The PDK used here is IHP SG13G2 with a modified .lib file: the timing, capacitance and power values were changed, while the .lef, .gds and wire RC files are unchanged. All results below are for the modified .lib, and differ from what the original PDK gives.

===== src/rtl/serial_arith_pkg.sv =====
// Shared types and defaults for the bit-serial arithmetic sequencers.
package serial_arith_pkg;

  typedef enum logic [1:0] {
    StIdle,
    StRun,
    StDone
  } state_e;

  localparam int unsigned DefaultWidth = 8;

endpackage


===== src/rtl/fa_slice.sv =====
// One-bit full-adder cell: the only arithmetic in the serial adder.
module fa_slice (
  input  logic a_i,
  input  logic b_i,
  input  logic c_i,
  output logic s_o,
  output logic c_o
);

  assign s_o = a_i ^ b_i ^ c_i;
  assign c_o = (a_i & b_i) | (a_i & c_i) | (b_i & c_i);

endmodule


===== src/rtl/serial_adder_ctrl.sv =====
// Bit-serial add/subtract sequencer: one fa_slice, LSB first, registered carry,
// registered sum/carry-out/overflow presented with a one-cycle done pulse.
module serial_adder_ctrl
  import serial_arith_pkg::*;
#(
  parameter int unsigned WIDTH = DefaultWidth
) (
  input  logic             clk,
  input  logic             rst_n,
  input  logic             start,
  input  logic             sub,
  input  logic [WIDTH-1:0] a,
  input  logic [WIDTH-1:0] b,
  input  logic             cin,
  output logic             busy,
  output logic             done,
  output logic [WIDTH-1:0] sum,
  output logic             cout,
  output logic             overflow
);

  localparam int unsigned CNT_W = $clog2(WIDTH);
  localparam logic [CNT_W-1:0] MsbCnt  = CNT_W'(WIDTH - 2);
  localparam logic [CNT_W-1:0] LastCnt = CNT_W'(WIDTH - 1);

  state_e           state_q, state_d;
  logic [WIDTH-1:0] opa_q, opa_d;
  logic [WIDTH-1:0] opb_q, opb_d;
  // Holds the WIDTH-1 most recent sum bits; the final bit joins them on the last edge.
  logic [WIDTH-2:0] res_q, res_d;
  logic             carry_q, carry_d;
  logic             cmsb_q, cmsb_d;
  logic [CNT_W-1:0] cnt_q, cnt_d;
  logic [WIDTH-1:0] sum_q, sum_d;
  logic             cout_q, cout_d;
  logic             ovf_q, ovf_d;

  logic             slice_s, slice_c;
  logic [WIDTH-1:0] shifted;

  fa_slice u_fa_slice (
    .a_i (opa_q[0]),
    .b_i (opb_q[0]),
    .c_i (carry_q),
    .s_o (slice_s),
    .c_o (slice_c)
  );

  assign shifted = {slice_s, res_q};

  always_comb begin
    state_d = state_q;
    opa_d   = opa_q;
    opb_d   = opb_q;
    res_d   = res_q;
    carry_d = carry_q;
    cmsb_d  = cmsb_q;
    cnt_d   = cnt_q;
    sum_d   = sum_q;
    cout_d  = cout_q;
    ovf_d   = ovf_q;

    unique case (state_q)
      StIdle, StDone: begin
        if (start) begin
          opa_d   = a;
          opb_d   = sub ? ~b : b;
          carry_d = sub ? 1'b1 : cin;
          cnt_d   = '0;
          state_d = StRun;
        end else begin
          state_d = StIdle;
        end
      end
      StRun: begin
        res_d   = shifted[WIDTH-1:1];
        opa_d   = {1'b0, opa_q[WIDTH-1:1]};
        opb_d   = {1'b0, opb_q[WIDTH-1:1]};
        carry_d = slice_c;
        cnt_d   = cnt_q + CNT_W'(1);
        if (cnt_q == MsbCnt) begin
          cmsb_d = slice_c;
        end
        if (cnt_q == LastCnt) begin
          sum_d   = shifted;
          cout_d  = slice_c;
          ovf_d   = cmsb_q ^ slice_c;
          state_d = StDone;
        end
      end
      default: state_d = StIdle;
    endcase
  end

  always_ff @(posedge clk or negedge rst_n) begin
    if (!rst_n) begin
      state_q <= StIdle;
      opa_q   <= '0;
      opb_q   <= '0;
      res_q   <= '0;
      carry_q <= 1'b0;
      cmsb_q  <= 1'b0;
      cnt_q   <= '0;
      sum_q   <= '0;
      cout_q  <= 1'b0;
      ovf_q   <= 1'b0;
    end else begin
      state_q <= state_d;
      opa_q   <= opa_d;
      opb_q   <= opb_d;
      res_q   <= res_d;
      carry_q <= carry_d;
      cmsb_q  <= cmsb_d;
      cnt_q   <= cnt_d;
      sum_q   <= sum_d;
      cout_q  <= cout_d;
      ovf_q   <= ovf_d;
    end
  end

  assign busy     = (state_q == StRun);
  assign done     = (state_q == StDone);
  assign sum      = sum_q;
  assign cout     = cout_q;
  assign overflow = ovf_q;

endmodule


===== config.mk =====
export PLATFORM = ihp-sg13g2
export DESIGN_NAME = serial_adder_ctrl
export DESIGN_NICKNAME = d
export VERILOG_FILES = /design/src/rtl/serial_arith_pkg.sv /design/src/rtl/fa_slice.sv /design/src/rtl/serial_adder_ctrl.sv
export SDC_FILE = /design/constraint.sdc
export NUM_CORES = 1
export LEC_CHECK = 0
export BUFFER_PORTS_ARGS = -buffer_cell sg13g2_buf_1
export CAP_MARGIN = 20
export CORE_MARGIN = 20
export CORE_UTILIZATION = 50
export CTS_CLUSTER_SIZE = 7
export DETAILED_ROUTE_END_ITERATION = 10
export HOLD_SLACK_MARGIN = 0.15
export LIB_FILES = /design/modified/sg13g2_stdcell_typ_1p20V_25C.lib
export PLACE_DENSITY_LB_ADDON = 0.12
export SYNTH_ARGS = -nofsm -noshare
export SYNTH_HDL_FRONTEND = slang
export SYNTH_SLANG_ARGS = --single-unit

===== constraint.sdc =====
create_clock -name clk -period 1.05 [get_ports clk]
set_clock_uncertainty 0.1 [all_clocks]
set_input_delay 0.105 -clock clk [delete_from_list [all_inputs] [get_ports clk]]
set_output_delay 0.105 -clock clk [all_outputs]
set_load 0.02 [all_outputs]

===== ihp-sg13g2_excerpts/config.mk =====
# Excerpt of ihp-sg13g2/config.mk
# A value set with ?= is a default, which the design's own settings replace.
export DONT_USE_CELLS += \
sg13g2_lgcp_1 \
sg13g2_sighold \
sg13g2_slgcp_1 \
sg13g2_dfrbp_2
export IO_PLACER_V ?= Metal2
export IO_PLACER_H ?= Metal3
export MIN_ROUTING_LAYER    ?= Metal2
export MAX_ROUTING_LAYER    ?= Metal5

===== ihp-sg13g2_excerpts/tech.lef =====
# Excerpt of ihp-sg13g2/lef/sg13g2_tech.lef
LAYER Metal1
  TYPE ROUTING ;
  DIRECTION HORIZONTAL ;
  PITCH 0.42 ;
  WIDTH 0.16 ;
END Metal1
LAYER Metal2
  TYPE ROUTING ;
  DIRECTION VERTICAL ;
  PITCH 0.48 ;
  WIDTH 0.20 ;
END Metal2
LAYER Metal3
  TYPE ROUTING ;
  DIRECTION HORIZONTAL ;
  PITCH 0.42 ;
  WIDTH 0.20 ;
END Metal3
LAYER Metal4
  TYPE ROUTING ;
  DIRECTION VERTICAL ;
  PITCH 0.48 ;
  WIDTH 0.20 ;
END Metal4
LAYER Metal5
  TYPE ROUTING ;
  DIRECTION HORIZONTAL ;
  PITCH 0.42 ;
  WIDTH 0.20 ;
END Metal5
# Excerpt of ihp-sg13g2/lef/sg13g2_stdcell.lef
SITE CoreSite
  CLASS CORE ;
  SIZE 0.48 BY 3.78 ;
END CoreSite

===== ihp-sg13g2_excerpts/setRC.tcl =====
# Excerpt of ihp-sg13g2/setRC.tcl
# Resistance in kohm and capacitance in pF, per um of wire. Final timing uses extracted values instead.
set_layer_rc -layer Metal2 -resistance 2.53519E-03 -capacitance 1.69121E-04
set_layer_rc -layer Metal3 -resistance 1.54329E-03 -capacitance 1.82832E-04
set_layer_rc -layer Metal4 -resistance 6.31424E-04 -capacitance 1.66454E-04
set_layer_rc -layer Metal5 -resistance 6.84051E-04 -capacitance 8.57431E-05
set_wire_rc -signal -resistance 2.07259E-03 -capacitance 1.73072E-04
set_wire_rc -clock -resistance 2.48603E-03 -capacitance 1.44812E-04

===== ihp-sg13g2_excerpts/modified/cells.lib =====
/* modified .lib (not the original values) */
/* Excerpt of the modified library that the flow read. It holds, for a selection of cell families,
   the type with the most instances after synthesis of run 1. Some cells of the worst setup path
   after synthesis of run 1 are included. Some of that path's arcs have their delay table, with only
   the index points near the path's slews and loads. Where several tables fit an arc's edges, the
   slowest sets its delay; tables that set no delay on this path are left out. Further tables are
   examples, with their first few index points only. Other cells, attributes and tables are omitted.
   */
/* /design/modified/sg13g2_stdcell_typ_1p20V_25C.lib (modified) */
library (sg13g2_stdcell_typ_1p20V_25C) {
  delay_model : table_lookup;
  capacitive_load_unit (1,pf);
  leakage_power_unit : "1pW";
  time_unit : "1ns";
  voltage_unit : "1V";
  nom_voltage : 1.2;
  power_lut_template (POWER_7x7ds1) {
    variable_1 : input_transition_time;
    variable_2 : total_output_net_capacitance;
  }
  lu_table_template (TIMING_DELAY_7x7ds1) {
    variable_1 : input_net_transition;
    variable_2 : total_output_net_capacitance;
  }
  power_lut_template (passive_POWER_7x1ds1) {
    variable_1 : input_transition_time;
  }
  cell (sg13g2_a22oi_1) {
    area : 10.8486;
    cell_leakage_power : 177.747;
    pin (Y) {
      direction : "output";
      function : "!((A1*A2)+(B1*B2))";
      timing () {
        related_pin : "A1";
        timing_sense : negative_unate;
        timing_type : combinational;
        cell_rise (TIMING_DELAY_7x7ds1) {
          index_1 ("0.0186, 0.0966, 0.174");
          index_2 ("0.001, 0.0234");
          values ( \
            "0.0546161, 0.187406", \
            "0.0828483, 0.221045", \
            "0.099637, 0.249045" \
          );
        }
      }
    }
    pin (A1) {
      direction : "input";
      capacitance : 0.0026691;
      rise_capacitance : 0.00264929;
      fall_capacitance : 0.00268892;
    }
    pin (A2) {
      direction : "input";
      capacitance : 0.00266229;
      rise_capacitance : 0.00270647;
      fall_capacitance : 0.00261812;
    }
    pin (B1) {
      direction : "input";
      capacitance : 0.00261257;
      rise_capacitance : 0.00273054;
      fall_capacitance : 0.0024946;
    }
    pin (B2) {
      direction : "input";
      capacitance : 0.00259324;
      rise_capacitance : 0.00264776;
      fall_capacitance : 0.00253872;
    }
  }
  cell (sg13g2_buf_1) {
    area : 7.2576;
    cell_leakage_power : 159.96;
    pin (X) {
      direction : "output";
      function : "A";
    }
    pin (A) {
      direction : "input";
      capacitance : 0.00199178;
      rise_capacitance : 0.0020176;
      fall_capacitance : 0.00196596;
    }
  }
  cell (sg13g2_buf_8) {
    area : 23.5872;
    pin (X) {
      direction : "output";
      function : "A";
      timing () {
        related_pin : "A";
        timing_sense : positive_unate;
        timing_type : combinational;
        cell_rise (TIMING_DELAY_7x7ds1) {
          index_1 ("0.0186, 0.0966");
          index_2 ("0.001, 0.1872");
          values ( \
            "0.0497247, 0.114553", \
            "0.0833739, 0.149249" \
          );
        }
      }
    }
    pin (A) {
      direction : "input";
      capacitance : 0.00753789;
      rise_capacitance : 0.00766379;
      fall_capacitance : 0.00741199;
    }
  }
  cell (sg13g2_dfrbpq_1) {
    area : 48.9888;
    cell_leakage_power : 408.413;
    pin (Q) {
      direction : "output";
      function : "IQ";
      timing () {
        related_pin : "CLK";
        timing_sense : non_unate;
        timing_type : rising_edge;
        cell_rise (TIMING_DELAY_7x7ds1) {
          index_1 ("0.0186, 0.0966, 0.174");
          index_2 ("0.001, 0.0234");
          values ( \
            "0.121923, 0.172814", \
            "0.151229, 0.202568", \
            "0.171251, 0.222495" \
          );
        }
      }
    }
    pin (CLK) {
      direction : "input";
      capacitance : 0.0034621;
      rise_capacitance : 0.00371169;
      fall_capacitance : 0.00317091;
      internal_power () {
        rise_power (passive_POWER_7x1ds1) {
          index_1 ("0.0186, 0.0966");
          values ( \
            "0.00916884, 0.00884821" \
          );
        }
      }
    }
    pin (D) {
      direction : "input";
      capacitance : 0.00177452;
      rise_capacitance : 0.00176191;
      fall_capacitance : 0.00178715;
    }
    pin (RESET_B) {
      direction : "input";
      capacitance : 0.00635832;
      rise_capacitance : 0.00637074;
      fall_capacitance : 0.00634798;
    }
    ff (IQ,IQN) {
      clear : "RESET_B'";
      clocked_on : "CLK";
      next_state : "D";
    }
  }
  cell (sg13g2_inv_1) {
    area : 5.4432;
    cell_leakage_power : 42.8422;
    pin (Y) {
      direction : "output";
      function : "!(A)";
      timing () {
        related_pin : "A";
        timing_sense : negative_unate;
        timing_type : combinational;
        cell_rise (TIMING_DELAY_7x7ds1) {
          index_1 ("0.0186, 0.0966, 0.174");
          index_2 ("0.001, 0.0234, 0.039");
          values ( \
            "0.0294075, 0.121403, 0.183236", \
            "0.0569618, 0.182152, 0.246449", \
            "0.0707268, 0.230273, 0.302069" \
          );
        }
      }
    }
    pin (A) {
      direction : "input";
      capacitance : 0.00298215;
      rise_capacitance : 0.00303597;
      fall_capacitance : 0.00292834;
    }
  }
  cell (sg13g2_mux2_1) {
    area : 18.144;
    cell_leakage_power : 189.681;
    pin (X) {
      direction : "output";
      function : "(!S*A0)+(S*A1)";
      timing () {
        related_pin : "S";
        timing_sense : negative_unate;
        timing_type : combinational;
        when : "(A0 * !A1)";
        cell_rise (TIMING_DELAY_7x7ds1) {
          index_1 ("0.0186, 0.0966");
          index_2 ("0.001, 0.0234");
          values ( \
            "0.0959165, 0.153387", \
            "0.123556, 0.181113" \
          );
        }
      }
      internal_power () {
        related_pin : "S";
        rise_power (POWER_7x7ds1) {
          index_1 ("0.0186, 0.0966, 0.174");
          index_2 ("0.001, 0.0234, 0.039");
          values ( \
            "0.00825986, 0.00860621, 0.00863123", \
            "0.00817674, 0.00850552, 0.00855867", \
            "0.00814835, 0.0084127, 0.00846876" \
          );
        }
      }
    }
    pin (A0) {
      direction : "input";
      capacitance : 0.00350349;
      rise_capacitance : 0.00355699;
      fall_capacitance : 0.00344998;
    }
    pin (A1) {
      direction : "input";
      capacitance : 0.00363461;
      rise_capacitance : 0.00368789;
      fall_capacitance : 0.00358132;
    }
    pin (S) {
      direction : "input";
      capacitance : 0.00636339;
      rise_capacitance : 0.0064217;
      fall_capacitance : 0.00630508;
    }
  }
  cell (sg13g2_nand2_1) {
    area : 7.2576;
    cell_leakage_power : 69.8712;
    pin (Y) {
      direction : "output";
      function : "!(A*B)";
      internal_power () {
        related_pin : "B";
        rise_power (POWER_7x7ds1) {
          index_1 ("0.0186, 0.0966, 0.174");
          index_2 ("0.001, 0.0234, 0.039");
          values ( \
            "0.00161125, 0.00173311, 0.00171273", \
            "0.00148524, 0.00162067, 0.00162496", \
            "0.00158133, 0.00156973, 0.00160038" \
          );
        }
      }
    }
    pin (A) {
      direction : "input";
      capacitance : 0.00288593;
      rise_capacitance : 0.00292764;
      fall_capacitance : 0.00284422;
    }
    pin (B) {
      direction : "input";
      capacitance : 0.00297812;
      rise_capacitance : 0.00309603;
      fall_capacitance : 0.0028602;
    }
  }
  cell (sg13g2_nand3_1) {
    area : 9.072;
    pin (Y) {
      direction : "output";
      function : "!(A*B*C)";
      timing () {
        related_pin : "C";
        timing_sense : negative_unate;
        timing_type : combinational;
        cell_fall (TIMING_DELAY_7x7ds1) {
          index_1 ("0.0186, 0.0966");
          index_2 ("0.001, 0.0234, 0.039");
          values ( \
            "0.052579, 0.177112, 0.262608", \
            "0.0762615, 0.205862, 0.291816" \
          );
        }
      }
    }
    pin (A) {
      direction : "input";
      capacitance : 0.00287977;
      rise_capacitance : 0.00291574;
      fall_capacitance : 0.0028438;
    }
    pin (B) {
      direction : "input";
      capacitance : 0.00300949;
      rise_capacitance : 0.00311491;
      fall_capacitance : 0.00290407;
    }
    pin (C) {
      direction : "input";
      capacitance : 0.00297917;
      rise_capacitance : 0.00310025;
      fall_capacitance : 0.00285809;
    }
  }
  cell (sg13g2_nor2_1) {
    area : 7.2576;
    cell_leakage_power : 85.4112;
    pin (Y) {
      direction : "output";
      function : "!(A+B)";
    }
    pin (A) {
      direction : "input";
      capacitance : 0.00297987;
      rise_capacitance : 0.00295194;
      fall_capacitance : 0.0030078;
    }
    pin (B) {
      direction : "input";
      capacitance : 0.00286068;
      rise_capacitance : 0.00293291;
      fall_capacitance : 0.00278843;
    }
  }
  cell (sg13g2_nor2b_2) {
    area : 12.7008;
    pin (Y) {
      direction : "output";
      function : "!(A+!B_N)";
      timing () {
        related_pin : "B_N";
        timing_sense : positive_unate;
        timing_type : combinational;
        cell_rise (TIMING_DELAY_7x7ds1) {
          index_1 ("0.0186, 0.0966, 0.174");
          index_2 ("0.001, 0.0468");
          values ( \
            "0.0942688, 0.256778", \
            "0.139901, 0.302552", \
            "0.170196, 0.333799" \
          );
        }
      }
    }
    pin (A) {
      direction : "input";
      capacitance : 0.00555822;
      rise_capacitance : 0.00571142;
      fall_capacitance : 0.00540502;
    }
    pin (B_N) {
      direction : "input";
      capacitance : 0.00262686;
      rise_capacitance : 0.00267052;
      fall_capacitance : 0.0025832;
    }
  }
  cell (sg13g2_o21ai_1) {
    area : 9.072;
    cell_leakage_power : 159.566;
    pin (Y) {
      direction : "output";
      function : "!((A1+A2)*B1)";
      timing () {
        related_pin : "A1";
        timing_sense : negative_unate;
        timing_type : combinational;
        cell_rise (TIMING_DELAY_7x7ds1) {
          index_1 ("0.0186, 0.0966, 0.174");
          index_2 ("0.001, 0.0234, 0.039");
          values ( \
            "0.0588205, 0.196792, 0.291266", \
            "0.0839065, 0.225308, 0.320031", \
            "0.100218, 0.249713, 0.344783" \
          );
        }
      }
    }
    pin (A1) {
      direction : "input";
      capacitance : 0.0028321;
      rise_capacitance : 0.00290991;
      fall_capacitance : 0.00275429;
    }
    pin (A2) {
      direction : "input";
      capacitance : 0.0028061;
      rise_capacitance : 0.00296313;
      fall_capacitance : 0.00264907;
    }
    pin (B1) {
      direction : "input";
      capacitance : 0.00269609;
      rise_capacitance : 0.00277168;
      fall_capacitance : 0.0026205;
    }
  }
  cell (sg13g2_xor2_1) {
    area : 14.5152;
    cell_leakage_power : 194.058;
    pin (X) {
      direction : "output";
      function : "(A^B)";
      timing () {
        related_pin : "A";
        timing_sense : non_unate;
        timing_type : combinational;
        cell_rise (TIMING_DELAY_7x7ds1) {
          index_1 ("0.0186, 0.0966, 0.174");
          index_2 ("0.001, 0.0234");
          values ( \
            "0.046981, 0.152534", \
            "0.0698717, 0.179014", \
            "0.08388, 0.201304" \
          );
        }
      }
    }
    pin (A) {
      direction : "input";
      capacitance : 0.00660706;
      rise_capacitance : 0.0066857;
      fall_capacitance : 0.00652841;
    }
    pin (B) {
      direction : "input";
      capacitance : 0.00590595;
      rise_capacitance : 0.00599929;
      fall_capacitance : 0.00581262;
    }
  }
}

(results with the modified .lib)
# --- The excerpt's cells in the synthesized netlist of run 1 ---
synth_cell_usage:
  columns: ["lib_cell", "n", "total_area_um2"]
  rows:
  - ["dfrbpq_1", 40, 1959.6]
  - ["nand2_1", 31, 225.0]
  - ["mux2_1", 17, 308.4]
  - ["a22oi_1", 16, 173.6]
  - ["xor2_1", 8, 116.1]
  - ["nand3_1", 4, 36.3]
  - ["o21ai_1", 4, 36.3]
  - ["buf_1", 3, 21.8]
  - ["nor2_1", 3, 21.8]
  - ["inv_1", 3, 16.3]
  - ["buf_8", 2, 47.2]
  - ["nor2b_2", 2, 25.4]
  - ["types not in the excerpt (9)", 15, 177.8]
  - ["total", 148, 3165.5]

# --- Cell delays on the worst setup path before layout of run 1 ---
# No wires, ideal clock.
synth_launch:
  path_kind: "reg2reg"
  launch_clk_at_ns: 0.0000
synth_arcs:
  columns: ["lib_cell", "arc", "edge_in_out", "input_transition_ns", "output_load_pF", "arc_delay_ns"]
  rows:
  - ["dfrbpq_1", "CLK to Q", "rise to rise", 0.0000, 0.0116, 0.1389]
  - ["nor2b_2", "B_N to Y", "rise to rise", 0.0451, 0.0077, 0.1334]
  - ["buf_8", "A to X", "rise to rise", 0.0634, 0.0293, 0.0790]
  - ["nor2b_2", "B_N to Y", "rise to rise", 0.0267, 0.0084, 0.1252]
  - ["nand3_1", "C to Y", "rise to fall", 0.0683, 0.0063, 0.0979]
  - ["mux2_1", "S to X", "fall to rise", 0.0747, 0.0018, 0.1178]
synth_path_end:
  arrival_ns: 0.6922
  required_ns: 0.8589
  setup_slack_ns: 0.1667

(results with the modified .lib)
==> metrics.cfg, run 1 <==
[status]
status = completed

[routing]
wl_mm = 5.42
post-route-drc-count = 0
post_drt_wl_per_cell_um = 23.2
drt_iter0_markers = 30
ant_nets = 0
via_per_inst = 5.70
vias = 1327
first_pass_iters = 4

[die]
die_h_um = 120
num_tap_cells = 0
die_area_um2 = 14300
start_util = 0.529
coreArea_um2 = 5990
rows = 20
io_pins = 33
fp.dieW_um = 120

[worst_setup_path]
crit_path_end_kind = register
cp.required_ps = 1050
crit_path_start_kind = input port
path_class = input port to register
cp_max_fo = 1
crit_arrival_ps = 1030

[timing]
tightest_slew_ps = 266
clock.fmax_ghz = 0.969
setup_viol = 0
hold_viol = 0
drv_fanout = 0
finalCritPeriodShare = 0.983
slew_headroom = 0.894
tns_ps = 0
finalMaxSlewViolations = 0
fin_crit_ps = 1030

[layout]
antennaDiodeCount = 0
drive_above_1_share = 0.0987
layout_commonest_cell = buf_1
area_growth_syn_to_layout_pct = 29.7
final_core_util = 0.686
final_nets = 256
num-fill-cells = 272
mostFrequentLayoutCells = buf_1, dfrbpq_1, nand2_1

[global_route]
grt_pass1_wl_mm = 8.64
grt_use_metal3 = 0.0936
grt_max_degree = 9
antenna_found_initial = 0
grt_pass1_vias = 1424
use_metal2 = 0.134
grt-ovfl-total = 0
grt.busiest_layer = Metal2
grt_use_total = 0.0556
grtUsagemetal4 = 0

[yosys]
synth_area_um2 = 3170
synth.yosys.seq_area_share = 0.619
synthXorXnorAreaFrac = 0.0504
synth-compound-area-share = 0.0801
yosys.area_share.simple = 0.116
muxShareOfSynthArea = 0.0974
netlist_instances = 148
synth_comb_area_leader = simple AND/OR/NAND/NOR gates
syn_nets = 169
yosysWarnings = 1
synth.avg_cell_area_um2 = 21.4
synth_seq_cells = 40
yosysUniqueCellTypes = 21

[clock_network]
htree_num_levels = 3
insertion_delay_ps = 190
cts-root-buf = buf_4
numCtsBuffers = 9
clkTransAtPathRegs_ps = 40
cts_tree = built
clkSinkCount = 40
clk_path_buf_depth = 2

[power_and_ir_drop]
p_sw_frac = 0.296
ir_drop_mv = 4.78
p_sw_w = 0.00139
leakage_nw = 167
seqPwrFrac = 0.599
combPwrFrac = 0.291
power_density_nw_per_um2 = 1140
p_clk_frac = 0.111
intPower_w = 0.00330
design_power_total_w = 0.00469

[placed_design]
dp_hpwl_mm = 3.98
place.port_buffers = 32
place.gp.congestion = 0.499

[min_path]
min_path_type = register to register

[flow_run]
drv_cap = 0

-- cell families after synthesis --
group	Yosys count
AO/OA/AOI/OAI	24
XOR/XNOR	11
buffers and inverters	11
flip-flops	40
multiplexers	17
AND/OR/NAND/NOR	45
-- synth_stat cells, drive strengths merged --
| library cell | count | share of area |
|---|---|---|
| a22oi | 16 | 0.055 |
| nand3b | 1 | 0.0040 |
| o21ai | 4 | 0.011 |
| xnor2 | 3 | 0.014 |
| a21o | 2 | 0.0080 |
| nor3 | 1 | 0.0052 |
| xor2 | 8 | 0.037 |
| mux2 | 17 | 0.097 |
| nand3 | 4 | 0.011 |
| dfrbpq | 40 | 0.62 |
| nor2b | 4 | 0.014 |
| buf | 8 | 0.032 |
| nor2 | 4 | 0.010 |
| nand2 | 31 | 0.071 |
| a21oi | 2 | 0.0057 |
| inv | 3 | 0.0052 |
-- worst paths after layout --
path,start,end,slack (ps),cells after the start
worst max-delay path,b[7],opb_q[7]$_DFFE_PN0P_,20,6
worst min-delay path,opb_q[6]$_DFFE_PN0P_,opb_q[6]$_DFFE_PN0P_,140,2
worst max register to register,state_q[0]$_DFFE_PN0P_,cmsb_q$_DFFE_PN0P_,70,5
worst min register to register,opb_q[6]$_DFFE_PN0P_,opb_q[6]$_DFFE_PN0P_,140,2
max in group asynchronous,rst_n,opa_q[3]$_DFFE_PN0P_,530,2
min in group asynchronous,rst_n,sum[0]$_DFFE_PN0P_,190,2
-- repair_timing --
item,CTS,global route
resized for setup,1,3
cloned,0,0
hold buffers,28,0
pin swaps,0,2
setup endpoints to repair,1,10
setup buffers,2,1
hold endpoints to repair,17,0
-- sequential cells by signal, indices dropped and copies added, names as in the netlist, 2 cells and up --
| name | count |
|---|---|
| opa_q | 8 |
| sum | 8 |
| state_q | 2 |
| cnt_q | 3 |
| res_q | 7 |
| opb_q | 8 |
-- power groups by stage --
stage	Sequential, W	Clock [W]	Combinational, W
after global placement	0.00281	0	0.00115
after CTS	0.00281	0.000533	0.00137
final	0.00281	0.000519	0.00136
after floorplan	0.00286	0	0.000812
after detailed placement	0.00283	0	0.00121
after global routing	0.00287	0.000575	0.00153
-- layer usage --
metal   wire, um  share of wire
Metal2      2860           0.53
Metal3      2520           0.47
Metal4        31         0.0057
Metal5         0              0
-- through the flow --
step | std cells | hold slack [ps] | setup slack (ps) | cell area (um^2)
6_report | 233 | 144 | 18.0 | 4110
5_1_grt | 233 | 155 | -12.0 | 4110
4_1_cts | 232 | 153 | 32.5 | 4090
3_5_place_dp | 193 | 128 | 32.9 | 3490
3_3_place_gp | 193 | 124 | 104 | 3490
2_1_floorplan | 148 | 80.7 | 167 | 3170
-- critical path, cell delays in order --
cell           delay (ps)
dlygate4sd3_1         320
buf_1                  70
xor2_1                 70
dlygate4sd3_1         340
a22oi_1                80
inv_1                  50
-- final cells by class --
type / count / area [um^2] / area share
Multi-Input combinational cell: 97 / 1090 / 0.265
Sequential cell: 40 / 1960 / 0.477
Timing Repair Buffer: 84 / 913 / 0.222
Inverter: 3 / 16.3 / 0.00398
Clock buffer: 9 / 131 / 0.0318
Power figures use the tool's default switching activity.
==> run 2, diff against run 1 <==
--- a/config.mk
+++ b/config.mk
@@ -13,7 +13,7 @@
 export DETAILED_ROUTE_END_ITERATION = 10
 export HOLD_SLACK_MARGIN = 0.15
 export LIB_FILES = /design/modified/sg13g2_stdcell_typ_1p20V_25C.lib
-export PLACE_DENSITY_LB_ADDON = 0.12
+export PLACE_DENSITY_LB_ADDON = 0.15
 export SYNTH_ARGS = -nofsm -noshare
 export SYNTH_HDL_FRONTEND = slang
 export SYNTH_SLANG_ARGS = --single-unit
==> constraint.sdc (replaced) <==
create_clock -name clk -period 1.15 [get_ports clk]
set_clock_uncertainty 0.1 [all_clocks]
set_input_delay 0.115 -clock clk [delete_from_list [all_inputs] [get_ports clk]]
set_output_delay 0.115 -clock clk [all_outputs]
set_load 0.02 [all_outputs]
(results with the modified .lib)
==> metrics.cfg, run 2 (synthesized netlist as in run 1, its figures left out) <==
[routing]
vias = 1310  ; was 1327
ant_nets = 0  ; unchanged
via_per_inst = 5.62  ; was 5.70
post_drt_wl_per_cell_um = 23.2  ; about the same
first_pass_iters = 4  ; unchanged
drt_iter0_markers = 25  ; was 30
post-route-drc-count = 0  ; unchanged
wl_mm = 5.40  ; was 5.42 mm

[global_route]
grt-ovfl-total = 0  ; unchanged
grt_pass1_wl_mm = 8.70  ; was 8.64 mm
antenna_found_initial = 0  ; unchanged
grt_max_degree = 9  ; unchanged
grt_pass1_vias = 1400  ; was 1424
grt_use_total = 0.0556  ; unchanged

[power_and_ir_drop]
p_clk_frac = 0.109  ; was 0.111
design_power_total_w = 0.00429  ; was 0.00469 W
p_sw_frac = 0.292  ; was 0.296
p_sw_w = 0.00125  ; was 0.00139 W
seqPwrFrac = 0.595  ; was 0.599
leakage_nw = 166  ; was 167 nW
ir_drop_mv = 6.78  ; was 4.78 mV
power_density_nw_per_um2 = 1040  ; was 1140 nW/um^2
intPower_w = 0.00304  ; was 0.00330 W
combPwrFrac = 0.295  ; was 0.291

[layout]
drive_above_1_share = 0.0773  ; was 0.0987
mostFrequentLayoutCells = buf_1, dfrbpq_1, dlygate4sd3_1  ; was buf_1, dfrbpq_1, nand2_1
area_growth_syn_to_layout_pct = 30.3  ; was 29.7%
ff_latch_area_um2 = 1960  ; unchanged
num-fill-cells = 272  ; unchanged
multi_input_area_um2 = 1090  ; unchanged
final_nets = 256  ; unchanged
layout_commonest_cell = buf_1  ; unchanged
antennaDiodeCount = 0  ; unchanged

[die]
start_util = 0.529  ; unchanged
num_tap_cells = 0  ; unchanged
io_pins = 33  ; unchanged
coreArea_um2 = 5990  ; unchanged
die_area_um2 = 14300  ; unchanged
die_h_um = 120  ; unchanged
fp.dieW_um = 120  ; unchanged
rows = 20  ; unchanged

[timing]
rsz0062_at_grt = no
drv_fanout = 0  ; unchanged
postLayoutSetupSlackWorst_ps = 87.3  ; was 18.0 ps
slew_headroom = 0.906  ; was 0.894
finalMaxSlewViolations = 0  ; unchanged
tns_ps = 0  ; unchanged
clock.fmax_ghz = 0.941
tightest_slew_ps = 237  ; was 266 ps
fin_crit_ps = 1060
finalCritPeriodShare = 0.924
hold_viol = 0  ; unchanged
setup_viol = 0  ; unchanged

[worst_setup_path]
path_cells = nor2b_2 > buf_2 > buf_4 > buf_2  ; was dlygate4sd3_1 > buf_1 > xor2_1 > dlygate4sd3_1 > a22oi_1 > inv_1
max_stage_delay_ps = 170  ; was 340 ps
crit_path_end_kind = primary output  ; was register
crit_arrival_ps = 850  ; was 1030 ps
slowest_stage = dfrbpq_1  ; was dlygate4sd3_1
crit_path_start_kind = register  ; was input port
cp_max_fo = 8  ; was 1
cpMostUsedCell = buf_2  ; was dlygate4sd3_1
path_class = register to primary output  ; was input port to register
critPathTopFamily = buffers and inverters  ; unchanged
crit_buf_inv = 3  ; was 4
cp.required_ps = 940  ; was 1050 ps

[clock_network]
htree_num_levels = 3  ; unchanged
clk_path_buf_depth = 2  ; unchanged
cts-root-buf = buf_4  ; unchanged
cts_tree = built  ; unchanged
clkSinkCount = 40  ; unchanged
insertion_delay_ps = 190  ; about the same
clkTransAtPathRegs_ps = 40  ; about the same
numCtsBuffers = 9  ; unchanged

[status]
status = completed  ; unchanged

[flow_run]
drv_cap = 0  ; unchanged

[placed_design]
dp_hpwl_mm = 3.84  ; was 3.98 mm
place.gp.congestion = 0.502  ; was 0.499
pre_cts_ws_ps = 163  ; was 32.9 ps
place.port_buffers = 32  ; unchanged

[min_path]
min_path_type = register to register  ; unchanged

==> run 2: cell count changes in the layout (fill, tap and decap cells not counted) <==
cell / before / now
buf_2: 6 / 3
buf_4: 12 / 10
buf_1: 46 / 47
dlygate4sd3_1: 28 / 32
==> run 2: metal layers <==
metal   vias to the layer above  part of all wire  wire, um  track usage
Metal1                      710                 -         -            -
Metal2                      594              0.54      2910        0.137
Metal3                        6              0.45      2460       0.0913
Metal4                        0            0.0054        29            0
Metal5                        -                 0         0            0
==> run 2: area by class of cell <==
type	instances	share of cell area
Sequential cell	40	0.475
Multi-Input combinational cell	97	0.264
Timing Repair Buffer	84	0.225
Clock buffer	9	0.0317
Inverter	3	0.00396
==> run 2: power by group through the flow <==
| stage | clock network, W | logic (W) | registers (W) |
|---|---|---|---|
| 2_1_floorplan | 0 | 0.000741 | 0.00261 |
| 3_3_place_gp | 0 | 0.00107 | 0.00256 |
| 3_5_place_dp | 0 | 0.00110 | 0.00259 |
| 4_1_cts | 0.000490 | 0.00128 | 0.00255 |
| 5_1_grt | 0.000531 | 0.00143 | 0.00260 |
| 6_report | 0.000468 | 0.00127 | 0.00255 |
==> run 2: final timing paths <==
kind	startpoint	slack [ps]	depth (start not counted)	endpoint
setup / recovery	state_q[0]$_DFFE_PN0P_	90	4	busy
hold / removal	sum[1]$_DFFE_PN0P_	150	1	sum[1]$_DFFE_PN0P_
setup reg to reg	cnt_q[1]$_DFFE_PN0P_	160	4	sum[2]$_DFFE_PN0P_
hold reg to reg	sum[1]$_DFFE_PN0P_	150	1	sum[1]$_DFFE_PN0P_
max in group asynchronous	rst_n	270	3	res_q[1]$_DFFE_PN0P_
min in group asynchronous	rst_n	390	2	opa_q[1]$_DFFE_PN0P_
==> run 2: through the flow <==
stage	hold WS (ps)	area (um^2)	util	cells
floorplan	90.7	3170	-	148
global placement	123	3450	0.577	191
detailed placement	127	3450	0.577	191
CTS	152	4120	0.687	232
global route	155	4120	0.689	233
finish	149	4120	0.689	233
==> run 2: repair_timing <==
action	CTS	global route
gates cloned	0	0
setup buffers	0	1
gates resized for setup	2	1
hold buffers	32	0
hold endpoints to repair	19	0
setup endpoints to repair	1	1
==> run 3, diff against run 2 <==
--- a/config.mk
+++ b/config.mk
@@ -5,6 +5,7 @@
 export SDC_FILE = /design/constraint.sdc
 export NUM_CORES = 1
 export LEC_CHECK = 0
+export ABC_AREA = 0
 export BUFFER_PORTS_ARGS = -buffer_cell sg13g2_buf_1
 export CAP_MARGIN = 20
 export CORE_MARGIN = 20
@@ -13,7 +14,8 @@
 export DETAILED_ROUTE_END_ITERATION = 10
 export HOLD_SLACK_MARGIN = 0.15
 export LIB_FILES = /design/modified/sg13g2_stdcell_typ_1p20V_25C.lib
-export PLACE_DENSITY_LB_ADDON = 0.15
+export PLACE_DENSITY = 0.79
+export REMOVE_ABC_BUFFERS = 1
 export SYNTH_ARGS = -nofsm -noshare
 export SYNTH_HDL_FRONTEND = slang
 export SYNTH_SLANG_ARGS = --single-unit
(results with the modified .lib)
==> metrics.cfg, run 3 (synthesized netlist as in run 1, its figures left out) <==
[status]
status = completed  ; unchanged

[worst_setup_path]
slowest_stage = nor2b_2  ; was dfrbpq_1
cp.required_ps = 940  ; about the same
path_class = register to primary output  ; unchanged
max_stage_delay_ps = 170  ; about the same
crit_path_end_kind = primary output  ; unchanged
crit_path_start_kind = register  ; unchanged
path_cells = nor2b_2 > buf_1 > buf_1  ; was nor2b_2 > buf_2 > buf_4 > buf_2
cp_max_fo = 8  ; unchanged
crit_arrival_ps = 830  ; was 850 ps
cpMostUsedCell = buf_1  ; was buf_2

[placed_design]
dp_hpwl_mm = 3.92  ; was 3.84 mm
detailed_place.area_um2 = 3450  ; about the same
place.port_buffers = 32  ; unchanged
place.gp.congestion = 0.524  ; was 0.502

[routing]
first_pass_iters = 4  ; unchanged
wl_mm = 5.65  ; was 5.40 mm
metal3_length_mm = 2.43  ; was 2.46 mm
route.metal4.wl_um = 53  ; was 29 um
post_drt_wl_per_cell_um = 24.4  ; was 23.2 um
via_per_inst = 5.76  ; was 5.62
drt-metal2-wl_mm = 3.16  ; was 2.91 mm
post-route-drc-count = 0  ; unchanged
vias = 1331  ; was 1310
drt_iter0_markers = 49  ; was 25
ant_nets = 0  ; unchanged

[clock_network]
cts-root-buf = buf_4  ; unchanged
htree_num_levels = 3  ; unchanged
numCtsBuffers = 9  ; unchanged
cts_tree = built  ; unchanged
insertion_delay_ps = 190  ; about the same
cts.repair.resized = 0  ; was 2
clk_path_buf_depth = 2  ; unchanged
clkTransAtPathRegs_ps = 40  ; about the same
clkSinkCount = 40  ; unchanged

[layout]
area_growth_syn_to_layout_pct = 28.5  ; was 30.3%
antennaDiodeCount = 0  ; unchanged
final_nets = 254  ; was 256
layout_commonest_cell = buf_1  ; unchanged
drive_above_1_share = 0.0823  ; was 0.0773
mostFrequentLayoutCells = buf_1, dfrbpq_1, nand2_1  ; was buf_1, dfrbpq_1, dlygate4sd3_1
final_cell_area_um2 = 4070  ; was 4120 um^2

[timing]
tightest_slew_ps = 234  ; was 237 ps
clock.fmax_ghz = 0.953  ; was 0.941 GHz
fin_crit_ps = 1050  ; was 1060 ps
finalMaxSlewViolations = 0  ; unchanged
hold_slack_ps = 144  ; was 149 ps
setup_viol = 0  ; unchanged
hold_viol = 0  ; unchanged
drv_fanout = 0  ; unchanged
rsz0062_at_grt = no  ; unchanged
finalCritPeriodShare = 0.912  ; was 0.924
slew_headroom = 0.907  ; was 0.906

[global_route]
grt-ovfl-total = 0  ; unchanged
grt_max_degree = 9  ; unchanged
antenna_found_initial = 0  ; unchanged
grt_use_total = 0.0597  ; was 0.0556
grt_pass1_vias = 1441  ; was 1400
grt_pass1_wl_mm = 9.17  ; was 8.70 mm

[die]
io_pins = 33  ; unchanged
coreArea_um2 = 5990  ; unchanged
die_area_um2 = 14300  ; unchanged
rows = 20  ; unchanged
fp.dieW_um = 120  ; unchanged
num_tap_cells = 0  ; unchanged
die_h_um = 120  ; unchanged
start_util = 0.529  ; unchanged

[min_path]
min_path_type = register to register  ; unchanged

[flow_run]
drv_cap = 0  ; unchanged

[power_and_ir_drop]
ir_drop_mv = 6.98  ; was 6.78 mV
leakage_nw = 169  ; was 166 nW
power_density_nw_per_um2 = 1050  ; was 1040 nW/um^2

run 3: cell count changes in the layout (fill, tap and decap cells not counted):
cell           previous run  this run
buf_1                    47        48
buf_2                     3         5
buf_4                    10         9
dlygate4sd3_1            32        28
run 3: worst max-delay path, delay by kind of cell (launching register included):
| kind | cells | cell delay, ps |
|---|---|---|
| AND/OR/NAND/NOR | 1 | 170 |
| flip-flops | 1 | 160 |
| buffers and inverters | 2 | 310 |
run 3: worst paths after layout:
kind                                             start                    to  slack [ps]  cells after the start
max in group asynchronous                        rst_n  opa_q[7]$_DFFE_PN0P_         270                      4
worst min-delay path              opb_q[4]$_DFFE_PN0P_  opb_q[4]$_DFFE_PN0P_         140                      2
worst max-delay path            state_q[0]$_DFFE_PN0P_                  busy         100                      3
worst max register to register  state_q[0]$_DFFE_PN0P_  opa_q[5]$_DFFE_PN0P_         140                      7
worst min register to register    opb_q[4]$_DFFE_PN0P_  opb_q[4]$_DFFE_PN0P_         140                      2
min in group asynchronous                        rst_n  opb_q[5]$_DFFE_PN0P_         400                      2
run 3: metal layers:
metal   vias to the layer above  global-route usage  share of wire
Metal1                      709                   -              -
Metal2                      609               0.163           0.56
Metal3                       13              0.0860           0.43
Metal4                        0                   0         0.0094
Metal5                        -                   0              0
run 3: where the power goes:
part           total, W  internal (W)  switching [W]
clock network  0.000478      0.000153       0.000325
logic           0.00122      0.000539       0.000678
registers       0.00257       0.00230       0.000262
total           0.00426       0.00300        0.00127
run 3: final cells by class:
| type | instances | area, um^2 |
|---|---|---|
| Clock buffer | 9 | 131 |
| Fill cell | 277 | 1920 |
| Timing Repair Buffer | 82 | 875 |
| Inverter | 3 | 16.3 |
| Sequential cell | 40 | 1960 |
| Multi-Input combinational cell | 97 | 1090 |
run 3: per-stage QoR:
| step | cells | util | setup WS, ps | power [W] | TNS [ps] |
|---|---|---|---|---|---|
| after floorplan | 140 | - | -284 | 0.00329 | -4400 |
| final | 231 | 0.680 | 101 | 0.00426 | 0 |
| after detailed placement | 190 | 0.577 | 151 | 0.00366 | 0 |
| after CTS | 227 | 0.675 | 39.0 | 0.00425 | 0 |
| after global placement | 190 | 0.577 | 162 | 0.00359 | 0 |
| after global routing | 231 | 0.680 | 50.5 | 0.00454 | 0 |
run 3: what timing repair did:
action                                  CTS  global route
hold endpoints to repair                 21             0
setup buffers                             0             4
endpoints found under the setup margin    0             1
hold buffers                             28             0
